## config.mk

```make
export PLATFORM = ihp-sg13g2
export DESIGN_NAME = serial_tx
export DESIGN_NICKNAME = d
export VERILOG_FILES = /design/src/rtl/serial_tx.sv
export SDC_FILE = /design/constraint.sdc
export NUM_CORES = 1
export LEC_CHECK = 0
export BUFFER_PORTS_ARGS = -buffer_cell sg13g2_buf_2
export CAP_MARGIN = 20
export CORE_MARGIN = 20
export CORE_UTILIZATION = 35
export CTS_BUF_LIST = sg13g2_buf_8
export DETAILED_ROUTE_END_ITERATION = 16
export PLACE_DENSITY = 0.57
export SYNTH_ARGS = -nofsm -noshare
export SYNTH_HDL_FRONTEND = slang
export SYNTH_SLANG_ARGS = --single-unit
```

## constraint.sdc

```tcl
create_clock -name clk_in -period 1.4 [get_ports clk_in]
set_input_delay 0.28 -clock clk_in [delete_from_list [all_inputs] [get_ports clk_in]]
set_output_delay 0.28 -clock clk_in [all_outputs]
set_load 0.05 [all_outputs]
```

## src/rtl/serial_tx.sv

```systemverilog
// 8N1 serialiser: one 8-bit word per trigger, LSB first, line idles high.
// Every output comes straight from a flop, so inputs never reach the pins combinationally.
module serial_tx #(
  parameter int DIVISOR = 868
) (
  input  logic       clk_in,
  input  logic       rst_in,
  input  logic       trigger,
  input  logic [7:0] data_in,
  output logic       data_out,
  output logic       busy,
  output logic       done
);

  localparam int CW = $clog2(DIVISOR);
  localparam logic [CW-1:0] CNT_MAX = CW'(DIVISOR - 1);

  typedef enum logic [1:0] {IDLE, START, DATA, STOP} state_t;

  state_t        state_q, state_d;
  logic [CW-1:0] cnt_q, cnt_d;
  logic [2:0]    idx_q, idx_d;
  logic [7:0]    shift_q, shift_d;
  logic          tx_q, tx_d;
  logic          busy_q, busy_d;
  logic          done_q, done_d;

  always_comb begin
    state_d = state_q;
    cnt_d   = cnt_q;
    idx_d   = idx_q;
    shift_d = shift_q;
    tx_d    = tx_q;
    busy_d  = busy_q;
    done_d  = 1'b0;
    case (state_q)
      IDLE: begin
        if (trigger) begin
          shift_d = data_in;
          tx_d    = 1'b0;
          busy_d  = 1'b1;
          cnt_d   = '0;
          state_d = START;
        end
      end
      START: begin
        if (cnt_q == CNT_MAX) begin
          cnt_d   = '0;
          tx_d    = shift_q[0];
          idx_d   = 3'd0;
          state_d = DATA;
        end else begin
          cnt_d = cnt_q + CW'(1);
        end
      end
      DATA: begin
        if (cnt_q == CNT_MAX) begin
          cnt_d = '0;
          if (idx_q != 3'd7) begin
            // Next bit is shift_q[1] because the shift lands in the same edge.
            shift_d = {1'b0, shift_q[7:1]};
            idx_d   = idx_q + 3'd1;
            tx_d    = shift_q[1];
          end else begin
            tx_d    = 1'b1;
            state_d = STOP;
          end
        end else begin
          cnt_d = cnt_q + CW'(1);
        end
      end
      STOP: begin
        if (cnt_q == CNT_MAX) begin
          cnt_d   = '0;
          busy_d  = 1'b0;
          done_d  = 1'b1;
          state_d = IDLE;
        end else begin
          cnt_d = cnt_q + CW'(1);
        end
      end
      default: state_d = IDLE;
    endcase
  end

  always_ff @(posedge clk_in) begin
    if (rst_in) begin
      state_q <= IDLE;
      cnt_q   <= '0;
      idx_q   <= 3'd0;
      shift_q <= 8'd0;
      tx_q    <= 1'b1;
      busy_q  <= 1'b0;
      done_q  <= 1'b0;
    end else begin
      state_q <= state_d;
      cnt_q   <= cnt_d;
      idx_q   <= idx_d;
      shift_q <= shift_d;
      tx_q    <= tx_d;
      busy_q  <= busy_d;
      done_q  <= done_d;
    end
  end

  assign data_out = tx_q;
  assign busy     = busy_q;
  assign done     = done_q;

endmodule
```

Word-level counts from Yosys, hierarchy flattened:

Index checks and enable logic that the tools add are counted.

* equal/unequal tests: 11
* bitwise operators: 1
* add/sub/neg operators: 2
* reductions and logical operators: 12
* multiplexer cells: 26

Operator list (count)
* 2-to-1 mux 8 bit: 3
* 2-to-1 mux 10 bit: 2
* one-hot mux 10 bit (2 select lines): 1
* one-hot mux 8 bit (2 select lines): 1
* inequality test 2 bit, second input constant: 6
* AND reduction 4 bit: 3
* adder 10 x 1 -> 10 bit, second input constant: 1
* == test 10 bit, second input constant: 1
* 2-to-1 mux 2 bit: 5
* 2-to-1 mux 3 bit: 3
* one-hot mux 2 bit (4 select lines): 1
* 2-to-1 mux 1 bit: 7
* one-hot mux 3 bit (2 select lines): 1
* nonzero test 2 bit: 3
* AND reduction 5 bit: 1
* == test 2 bit, second input constant: 2
* adder 3 x 1 -> 3 bit, second input constant: 1
* inequality test 3 bit, second input constant: 1
* one-hot mux 1 bit (3 select lines): 1
* AND reduction 3 bit: 1
* nonzero test 3 bit: 1
* OR reduction 3 bit: 1
* == test 2 x 1 -> 1 bit, second input constant: 1
* zero test 2 bit: 1
* other kinds (3): 3

* bits in registers: 26
* logic and storage cells: 59
* output and inout port bits: 3

Depth between registers and ports, before layout:

Gate-level depths: netlist (run 1).

* depth in word-level cells: 4
* gate-level depth with buffers: 6
* gate-level depth less buffers: 5

Least setup slack after synthesis (run 1):

OpenSTA, ideal clock, no wires.

* kind: reg2reg
* start: register cnt_q[0]
* end: register tx_q (netlist: data_out)
* arrival time: 988 ps
* buffers on the path: 0
* setup slack: 290 ps
* period minus slack after synthesis: 1110 ps
* data required time: 1278 ps
* stages on the path, launching flop included: 6
* path through: dfrbpq_1 nand3b_1 nor4_2 nand2_1 a22oi_1 mux2_1

* longest elaborated chain between the ends: 3

RTL lines
* from (decl): RTL line 21 `logic [CW-1:0] cnt_q, cnt_d;`
* from (signal assigned): RTL line 97 `cnt_q <= cnt_d;`
* == test 10 bit (*): RTL line 47, 57
* inequality test 2 bit (no source line)
* AND reduction 4 bit (no source line) (*)
* to (signal assigned): RTL line 100 `tx_q <= tx_d;`
* to (decl): RTL line 24 `logic tx_q, tx_d;`

Every way passes the cells marked *; elsewhere a longest branch is shown, timed or not.
A chain may end at the register's enable or synchronous reset.

Worst setup path in the final report (run 1):

* start: register cnt_q[5]
* end: register shift_q[4]

* longest elaborated chain between the ends: 3

RTL lines
* == test 10 bit: RTL line 57 `if (cnt_q == CNT_MAX) begin`
* inequality test 2 bit (no source line)
* AND reduction 4 bit (no source line)
* to (signal assigned): RTL line 99 `shift_q <= shift_d;`
* to (decl): RTL line 23 `logic [7:0] shift_q, shift_d;`

No other way between the ends.

==> results.sh, run 1 <==
export IMPL_status="complete, no violations"
export IMPL_internal_power_uw=1340
export IMPL_dp_hpwl_mm=3.24
export IMPL_first_iter_violations=54
export IMPL_dp_slack_ns=0.157
export IMPL_synth_compound_area_frac=0.205
export IMPL_hp_class="reg -> reg"
export IMPL_drtAntennaViolNets=0
export IMPL_critPathLaunch="cnt_q[5]"
export IMPL_worst_path_buf_inv=1
export IMPL_clock_latency_ns=0.14
export IMPL_wire_per_inst_um=19.1
export IMPL_hold_path_depth=2
export IMPL_die_area_sq_mm=0.0158
export IMPL_worstHoldStart="cnt_q[8]"
export IMPL_power_frac_comb=0.063
export IMPL_final_nets=226
export IMPL_worstReg2RegStart="cnt_q[5]"
export IMPL_synthCells=168
export IMPL_crit_family="simple AND/OR/NAND/NOR gates"
export IMPL_yosys_area_top_type="dfrbpq_1"
export IMPL_metal4_usage=0.000299
export IMPL_drv_cap=0
export IMPL_cts_setup_buffers=0
export IMPL_synthXorXnorAreaFrac=0.00564
export IMPL_finalSetupViolations=0
export IMPL_worstSetupPathType="reg -> reg"
export IMPL_synthMuxAreaShare=0.00705
export IMPL_grt_pass1_vias=1224
export IMPL_io_pins=14
export IMPL_swShare=0.156
export IMPL_holdPathEnd="cnt_q[8]"
export IMPL_fin_util=0.444
export IMPL_clk_path_buf_depth=2
export IMPL_yosysTopAreaCellShare=0.495
export IMPL_numClockSinks=26
export IMPL_grt_pass1_wl_mm=6.63
export IMPL_nWellTaps=0
export IMPL_r2r_end="shift_q[4]"
export IMPL_clock_power_share=0.278
export IMPL_layout_drive_gt1_share=0.0930
export IMPL_yosysUniqueCellTypes=27
export IMPL_required_ns=1.41
export IMPL_grtUsagemetal2=0.0845
export IMPL_max_stage_delay_ns=0.27
export IMPL_gp_congestion=0.482
export IMPL_start_kind="register"
export IMPL_cts_buffers=5
export IMPL_grtUsageTotal=0.0366
export IMPL_switchingPower_uw=247
export IMPL_crit_fanout=6
export IMPL_p_per_area_mw_per_mm2=526
export IMPL_setup_tns_final_ns=0
export IMPL_coreArea_sq_mm=0.00678
export IMPL_finalMaxSlewViolations=0
export IMPL_ir_worst_vdd_v=0.00202
export IMPL_root_buffer="buf_8"
export IMPL_synth_area_leaders="dfrbpq_1 49%, a21oi_1 6.7%, o21ai_1 5.6%"
export IMPL_period_minus_slack_ns=1.28
export IMPL_fanout_violations=0
export IMPL_clk_pin_slew_ns=0.03
export IMPL_pwr_share_seq=0.659
export IMPL_drtPass1Iterations=4
export IMPL_fmax_mhz=783
export IMPL_yosys_warnings=1
export IMPL_postSynthAreaPerCell_sq_um=15.3
export IMPL_relSlewSlack=0.897
export IMPL_stdcell_count=215
export IMPL_via_per_inst=5.77
export IMPL_synth_seq_cells=26
export IMPL_slowest_stage="nor4_2"
export IMPL_die_w_um=126
export IMPL_hold_buffers=0
export IMPL_ff2ff_setup_slack_ns=0.12
export IMPL_path_depth=5
export IMPL_io_buffers=13
export IMPL_arrival_ns=1.29
export IMPL_yosysSeqAreaShare=0.495
export IMPL_wl_mm=4.11
export IMPL_grt_antenna_before_repair=0
export IMPL_area_growth_pct=17.1
export IMPL_via_count=1241
export IMPL_die_h_um=126
export IMPL_grt_use_metal3=0.0639
export IMPL_diodes=0
export IMPL_synth_simple_area_share=0.220
export IMPL_grt_max_degree=9
export IMPL_postCtsResizedCells=0
export IMPL_synth_comb_area_leader="simple AND/OR/NAND/NOR gates"
export IMPL_start_util=0.380
export IMPL_route_detailed_drc=0
export IMPL_power_leakage_uw=0.243
export IMPL_path_cells="nand3_1 -> nor4_2 -> and3_1 -> buf_1 -> a221oi_1"
export IMPL_busiest_layer="Metal2"
export IMPL_dpl_cell_count=208
export IMPL_worst_pin_slew_ns=0.259
export IMPL_cp_end_kind="register"
export IMPL_timing_final_crit_share=0.913
export IMPL_setup_ws_ns=0.122
export IMPL_clock_skew_ns=0.00154
export IMPL_finalHoldViolCount=0
export IMPL_layout_common_cells="26 x dfrbpq_1, 26 x tiehi, 20 x inv_1, 19 x a21oi_1, 16 x o21ai_1"
export IMPL_cts_htree_levels=2
export IMPL_reg2reg_depth=5
export IMPL_grt_ovfl_total=0
export IMPL_cts_tree="done"
export IMPL_syn_area_sq_mm=0.00257
export IMPL_rows=21
export IMPL_rsz0062_at_grt="false"
-- cells in the mapped netlist --
cell      number
or2_1          3
nand2b_1       4
mux2_1         1
xnor2_1        1
tiehi          1
nor3_1         8
or3_1          1
buf_2          2
nand4_1        3
nand3b_1       2
inv_1         18
nor2_1        12
and2_1         2
dfrbpq_1      26
a21o_1         2
nor2b_2        1
a21oi_1       19
o21ai_1       16
nor2b_1        6
a22oi_1        5
a221oi_1       9
and3_1         3
and4_1         1
nor4_2         1
buf_1          7
nand3_1        6
nand2_1        8
-- per-layer routing --
layer   vias to the layer above  wire (um)
Metal5                        -          0
Metal4                        0         59
Metal3                       14       1960
Metal2                      547       2090
Metal1                      680          -
-- cell type report --
class                           instances  area [sq um]
Tie cell                               26           189
Timing Repair Buffer                   24           198
Inverter                               18          98.0
Multi-Input combinational cell        114          1130
Sequential cell                        26          1270
Clock inverter                          2          10.9
Clock buffer                            5           118
Fill cell                             430          3770
-- flip-flops by register name, indices dropped and copies added (netlist names) --
signal / count
state_q: 2
busy: 1
idx_q: 3
shift_q: 8
data_out: 1
done: 1
cnt_q: 10
-- worst max path at each step --
| stage | slack (ns) | endpoint |
|---|---|---|
| 3_3_place_gp | 0.18 | shift_q[5] |
| 5_1_grt | 0.03 | shift_q[1] |
| 2_1_floorplan | 0.29 | data_out |
| 6_report | 0.12 | shift_q[4] |
| 4_1_cts | 0.14 | shift_q[4] |
| 3_5_place_dp | 0.16 | state_q[0] |
-- logic make-up after synthesis --
| group | count (synthesis) |
|---|---|
| AND/OR/NAND/NOR | 61 |
| AO/OA/AOI/OAI | 51 |
| buffers and inverters | 27 |
| flip-flops | 26 |
| XOR/XNOR | 1 |
| multiplexers | 1 |
| other | 1 |
-- per-stage QoR --
stage                     power [uW]  instance area (sq um)  hold slack (ns)
after floorplan                 1120                   2760            0.266
after global placement          1150                   2880            0.289
after detailed placement        1150                   2880            0.287
after CTS                       1600                   3010            0.296
after global routing            1640                   3010            0.316
final                           1590                   3010            0.291
-- worst reg2reg max path: stages (launching register included) --
cell      delay, ns
dfrbpq_1       0.23
nand3_1        0.17
nor4_2         0.27
and3_1         0.22
buf_1          0.16
a221oi_1       0.11
-- power by group through the flow --
| stage | sequential [uW] | combinational (uW) | clock, uW |
|---|---|---|---|
| after floorplan | 1060 | 61.0 | 0 |
| after global placement | 1050 | 98.1 | 0 |
| after detailed placement | 1060 | 98.9 | 0 |
| after CTS | 1050 | 99.1 | 457 |
| after global routing | 1050 | 111 | 479 |
| final | 1050 | 99.2 | 441 |
Note: power is estimated with default switching activity, not from simulation.
==> run 2, diff against run 1 <==
CORE_UTILIZATION = 50   (was 35)
PLACE_DENSITY = 0.76   (was 0.57)
==> run 2 against run 1 <==
Clock skew hardly changed. Core utilization is 18 points higher. Critical path depth is 2 higher. Fmax is 0.92% lower. Via count is 3.1% higher. Global-route usage is 1.7 points higher. Largest cell class unchanged.
==> results.sh, run 2 (synthesis results as in run 1) <==
export IMPL_relSlewSlack=0.887
export IMPL_p_total_uw=1590
export IMPL_setup_tns_final_ns=0
export IMPL_finalHoldViolCount=0
export IMPL_hp_class="reg -> reg"
export IMPL_nWellTaps=0
export IMPL_dp_hpwl_mm=3.42
export IMPL_ff2ff_setup_slack_ns=0.11
export IMPL_finalMaxSlewViolations=0
export IMPL_cp_end_kind="register"
export IMPL_clock_latency_ns=0.14
export IMPL_root_buffer="buf_8"
export IMPL_ir_worst_vdd_v=0.00412
export IMPL_clock_skew_ns=0.00108
export IMPL_critPathLaunch="cnt_q[0]"
export IMPL_timing_final_crit_share=0.921
export IMPL_status="complete, no violations"
export IMPL_numClockSinks=26
export IMPL_io_buffers=13
export IMPL_fin_util=0.624
export IMPL_layout_common_cells="26 x dfrbpq_1, 26 x tiehi, 20 x inv_1, 19 x a21oi_1, 16 x o21ai_1"
export IMPL_finalSetupViolations=0
export IMPL_grtUsageTotal=0.0534
export IMPL_diodes=0
export IMPL_gp_congestion=0.499
export IMPL_via_count=1279
export IMPL_die_h_um=112
export IMPL_cts_buffers=5
export IMPL_route_detailed_drc=0
export IMPL_via_per_inst=5.87
export IMPL_layout_drive_gt1_share=0.0963
export IMPL_top_regs="cnt_q: 10 flops, shift_q: 8 flops, idx_q: 3 flops"
export IMPL_fmax_mhz=775
export IMPL_first_iter_violations=67
export IMPL_rows=18
export IMPL_rsz0062_at_grt="false"
export IMPL_drtPass1Iterations=4
export IMPL_setup_ws_ns=0.110
export IMPL_crit_fanout=6
export IMPL_coreArea_sq_mm=0.00487
export IMPL_fanout_violations=0
export IMPL_clk_pin_slew_ns=0.03
export IMPL_dp_slack_ns=0.0834
export IMPL_area_growth_pct=18.0
export IMPL_required_ns=1.40
export IMPL_power_leakage_uw=0.127
export IMPL_wl_mm=4.45
export IMPL_grt_max_degree=9
export IMPL_r2r_end="state_q[0]"
export IMPL_start_kind="register"
export IMPL_grt_pass1_wl_mm=7.36
export IMPL_worstSetupPathType="reg -> reg"
export IMPL_regMostFlops="cnt_q"
export IMPL_period_minus_slack_ns=1.29
export IMPL_hold_buffers=0
export IMPL_grt_antenna_before_repair=0
export IMPL_die_area_sq_mm=0.0125
export IMPL_cts_setup_buffers=0
export IMPL_grt_pass1_vias=1265
export IMPL_drv_cap=0
export IMPL_io_pins=14
export IMPL_worst_pin_slew_ns=0.284
export IMPL_die_w_um=112
export IMPL_p_per_area_mw_per_mm2=525
export IMPL_postCtsResizedCells=0
export IMPL_largest_reg_flops=10
export IMPL_cts_tree="done"
export IMPL_drtAntennaViolNets=0
export IMPL_worstSetupEndpoint="state_q[0]"
export IMPL_start_util=0.529
export IMPL_arrival_ns=1.29
export IMPL_grt_ovfl_total=0
export IMPL_reg2reg_depth=7
export IMPL_final_nets=229
export IMPL_clk_path_buf_depth=2
export IMPL_wire_per_inst_um=20.4
export IMPL_cts_htree_levels=2
export IMPL_worstReg2RegStart="cnt_q[0]"
[run 2: changes by cell type in the layout (fill, tap and decap cells not counted), sizes merged]
cell  previous run  this run
buf             29        32
[run 2: area by class of cell]
class / count / area [sq um]
Fill cell: 259 / 1830
Sequential cell: 26 / 1270
Multi-Input combinational cell: 114 / 1130
Timing Repair Buffer: 27 / 221
Tie cell: 26 / 189
Clock buffer: 5 / 118
Inverter: 18 / 98.0
Clock inverter: 2 / 10.9
[run 2: per-stage QoR]
stage          instance area (sq um)  hold slack, ns  cells
6_report                        3040           0.290    218
5_1_grt                         3040           0.307    218
4_1_cts                         3020           0.294    216
3_5_place_dp                    2890           0.285    209
3_3_place_gp                    2890           0.290    209
2_1_floorplan                   2760           0.266    193
[run 2: worst max-delay path, cell delays in order, from the launching register on]
cell,delay [ns]
dfrbpq_1,0.24
nand3b_1,0.18
nor4_2,0.16
buf_2,0.13
buf_1,0.10
buf_1,0.10
nand3_1,0.09
a221oi_1,0.14
[run 2: power by group]
group / switching [uW] / internal (uW) / total (uW)
logic: 68.3 / 34.9 / 103
clock network: 178 / 268 / 446
registers: 9.68 / 1040 / 1050
[run 2: metal layers]
layer	GRT usage	routed length [um]
Metal2	0.146	2420
Metal3	0.0774	1840
Metal4	0	186
Metal5	0	0
[run 2: how the worst min path moves through the flow]
stage          startpoint    endpoint  slack, ns  cells after the start
2_1_floorplan    cnt_q[8]    cnt_q[8]       0.27                      2
3_3_place_gp   shift_q[3]  shift_q[3]       0.29                      2
3_5_place_dp     cnt_q[8]    cnt_q[8]       0.28                      2
4_1_cts          cnt_q[8]    cnt_q[8]       0.29                      2
5_1_grt            rst_in  shift_q[7]       0.31                      2
6_report         cnt_q[8]    cnt_q[8]       0.29                      2
==> run 3, diff against run 2 <==
CORE_ASPECT_RATIO = 1.2   (was not set)
CORE_MARGIN = not set   (was 20)
==> run 3 against run 2 <==
Register-to-register slack worse by 0.04 ns. Global-route usage is 0.25 points higher. Non-clock buffer count decreased by 3. Sequential share of layout area increased by 0.30 points. Core utilization fell by 0.86 points. Count of clock-buffer cells in the layout stayed put. Wire length is 6.0% lower. Clock power down 1%. Total power decreased by 0.50%. Sequential cell count unchanged. Final area shrank 0.72%. Cell count is 1.4% lower. Largest power group unchanged. Highest routed layer unchanged.
==> results.sh, run 3 (synthesis results as in run 1) <==
export IMPL_stdcell_count=215
export IMPL_via_count=1241
export IMPL_ff_latch_area_sq_mm=0.00127
export IMPL_dr_wl_metal4_um=295
export IMPL_crit_fanout=7
export IMPL_wl_metal3_mm=1.56
export IMPL_grt_pass1_vias=1221
export IMPL_coreArea_sq_mm=0.00490
export IMPL_n_fill_cell=280
export IMPL_worst_pin_slew_ns=0.277
export IMPL_topRoutingLayerUsed="Metal4"
export IMPL_cts_tree="done"
export IMPL_finalSetupViolations=0
export IMPL_io_pins=14
export IMPL_grtUsageTotal=0.0559
export IMPL_clock_skew_ns=0.00160
export IMPL_dp_hpwl_mm=3.23
export IMPL_worstSetupPathType="reg -> reg"
export IMPL_setup_tns_final_ns=0
export IMPL_power_leakage_uw=0.126
export IMPL_nWellTaps=0
export IMPL_grt_pass1_wl_mm=7.03
export IMPL_p_total_uw=1590
export IMPL_metal2Wirelength_mm=2.33
export IMPL_finalMaxSlewViolations=0
export IMPL_start_util=0.526
export IMPL_area_growth_pct=17.1
export IMPL_drtAntennaViolNets=0
export IMPL_wire_per_inst_um=19.4
export IMPL_grt_antenna_before_repair=0
export IMPL_die_h_um=114
export IMPL_regMostFlops="cnt_q"
export IMPL_die_area_sq_mm=0.0114
export IMPL_grt_ovfl_total=0
export IMPL_numClockSinks=26
export IMPL_finalHoldViolCount=0
export IMPL_clock_latency_ns=0.14
export IMPL_hold_path_depth=2
export IMPL_cp_end_kind="register"
export IMPL_hold_buffers=0
export IMPL_fmax_mhz=751
export IMPL_root_buffer="buf_8"
export IMPL_dpl_cell_count=207
export IMPL_multi_input_area_sq_mm=0.00113
export IMPL_diodes=0
export IMPL_hp_class="reg -> reg"
export IMPL_ir_worst_vdd_v=0.00562
export IMPL_fanout_violations=0
export IMPL_wl_mm=4.18
export IMPL_rows=20
export IMPL_die_w_um=101
export IMPL_status="complete, no violations"
export IMPL_layout_common_cells="26 x dfrbpq_1, 26 x tiehi, 20 x inv_1, 19 x a21oi_1, 16 x o21ai_1"
export IMPL_period_minus_slack_ns=1.33
export IMPL_clk_pin_slew_ns=0.03
export IMPL_clk_path_buf_depth=2
export IMPL_grt_max_degree=9
export IMPL_layout_drive_gt1_share=0.0977
export IMPL_first_iter_violations=132
export IMPL_gp_congestion=0.472
export IMPL_top_regs="cnt_q: 10 flops, shift_q: 8 flops, idx_q: 3 flops"
export IMPL_reg2reg_depth=6
export IMPL_drtPass1Iterations=4
export IMPL_final_nets=226
export IMPL_relSlewSlack=0.890
export IMPL_timing_final_crit_share=0.952
export IMPL_via_per_inst=5.77
export IMPL_required_ns=1.42
export IMPL_cts_htree_levels=2
export IMPL_route_detailed_drc=0
export IMPL_cts_buffers=5
export IMPL_p_per_area_mw_per_mm2=526
export IMPL_ff2ff_setup_slack_ns=0.07
export IMPL_arrival_ns=1.35
export IMPL_drv_cap=0
export IMPL_start_kind="register"
export IMPL_largest_reg_flops=10
export IMPL_io_buffers=13
-- run 3: through the flow --
step                      area, sq um  setup WS, ns  hold slack [ns]   util
after floorplan                  2760         0.290            0.266      -
after global placement           2880         0.136            0.288  0.588
after detailed placement         2880        0.0747            0.290  0.588
after CTS                        3010        0.0581            0.299  0.614
after global routing             3020       -0.0216            0.316  0.616
final                            3020        0.0678            0.296  0.616
-- run 3: worst max-delay path, cell delays in order, from the launching register on --
cell	delay, ns
dfrbpq_1	0.23
nand3b_1	0.19
nor4_2	0.30
buf_1	0.20
a21o_1	0.14
a22oi_1	0.07
nor2_1	0.08
-- run 3: layer usage --
metal / GRT usage / up-vias
Metal5: 0 / -
Metal4: 0.00214 / 0
Metal3: 0.0729 / 59
Metal2: 0.159 / 505
Metal1: - / 677
-- run 3: final cells by class --
| cell class | instances | share of cell area |
|---|---|---|
| Multi-Input combinational cell | 114 | 0.374 |
| Inverter | 18 | 0.0325 |
| Clock inverter | 2 | 0.00361 |
| Sequential cell | 26 | 0.422 |
| Timing Repair Buffer | 24 | 0.0662 |
| Clock buffer | 5 | 0.0391 |
| Tie cell | 26 | 0.0626 |
-- run 3: repair_timing --
item                                   4_1_cts  5_1_grt
endpoints found under the hold margin        0        0
resized for setup                            0        0
setup buffers                                0        1
setup endpoints to repair                    0       10
-- run 3: power breakdown --
part | internal (uW) | switching (uW)
combinational | 35.2 | 65.4
sequential | 1040 | 9.06
clock | 268 | 173
-- run 3: final timing paths --
path | from | to
hold / removal | cnt_q[8] | cnt_q[8]
setup / recovery | cnt_q[0] | idx_q[1]
setup reg to reg | cnt_q[0] | idx_q[1]
hold reg to reg | cnt_q[8] | cnt_q[8]
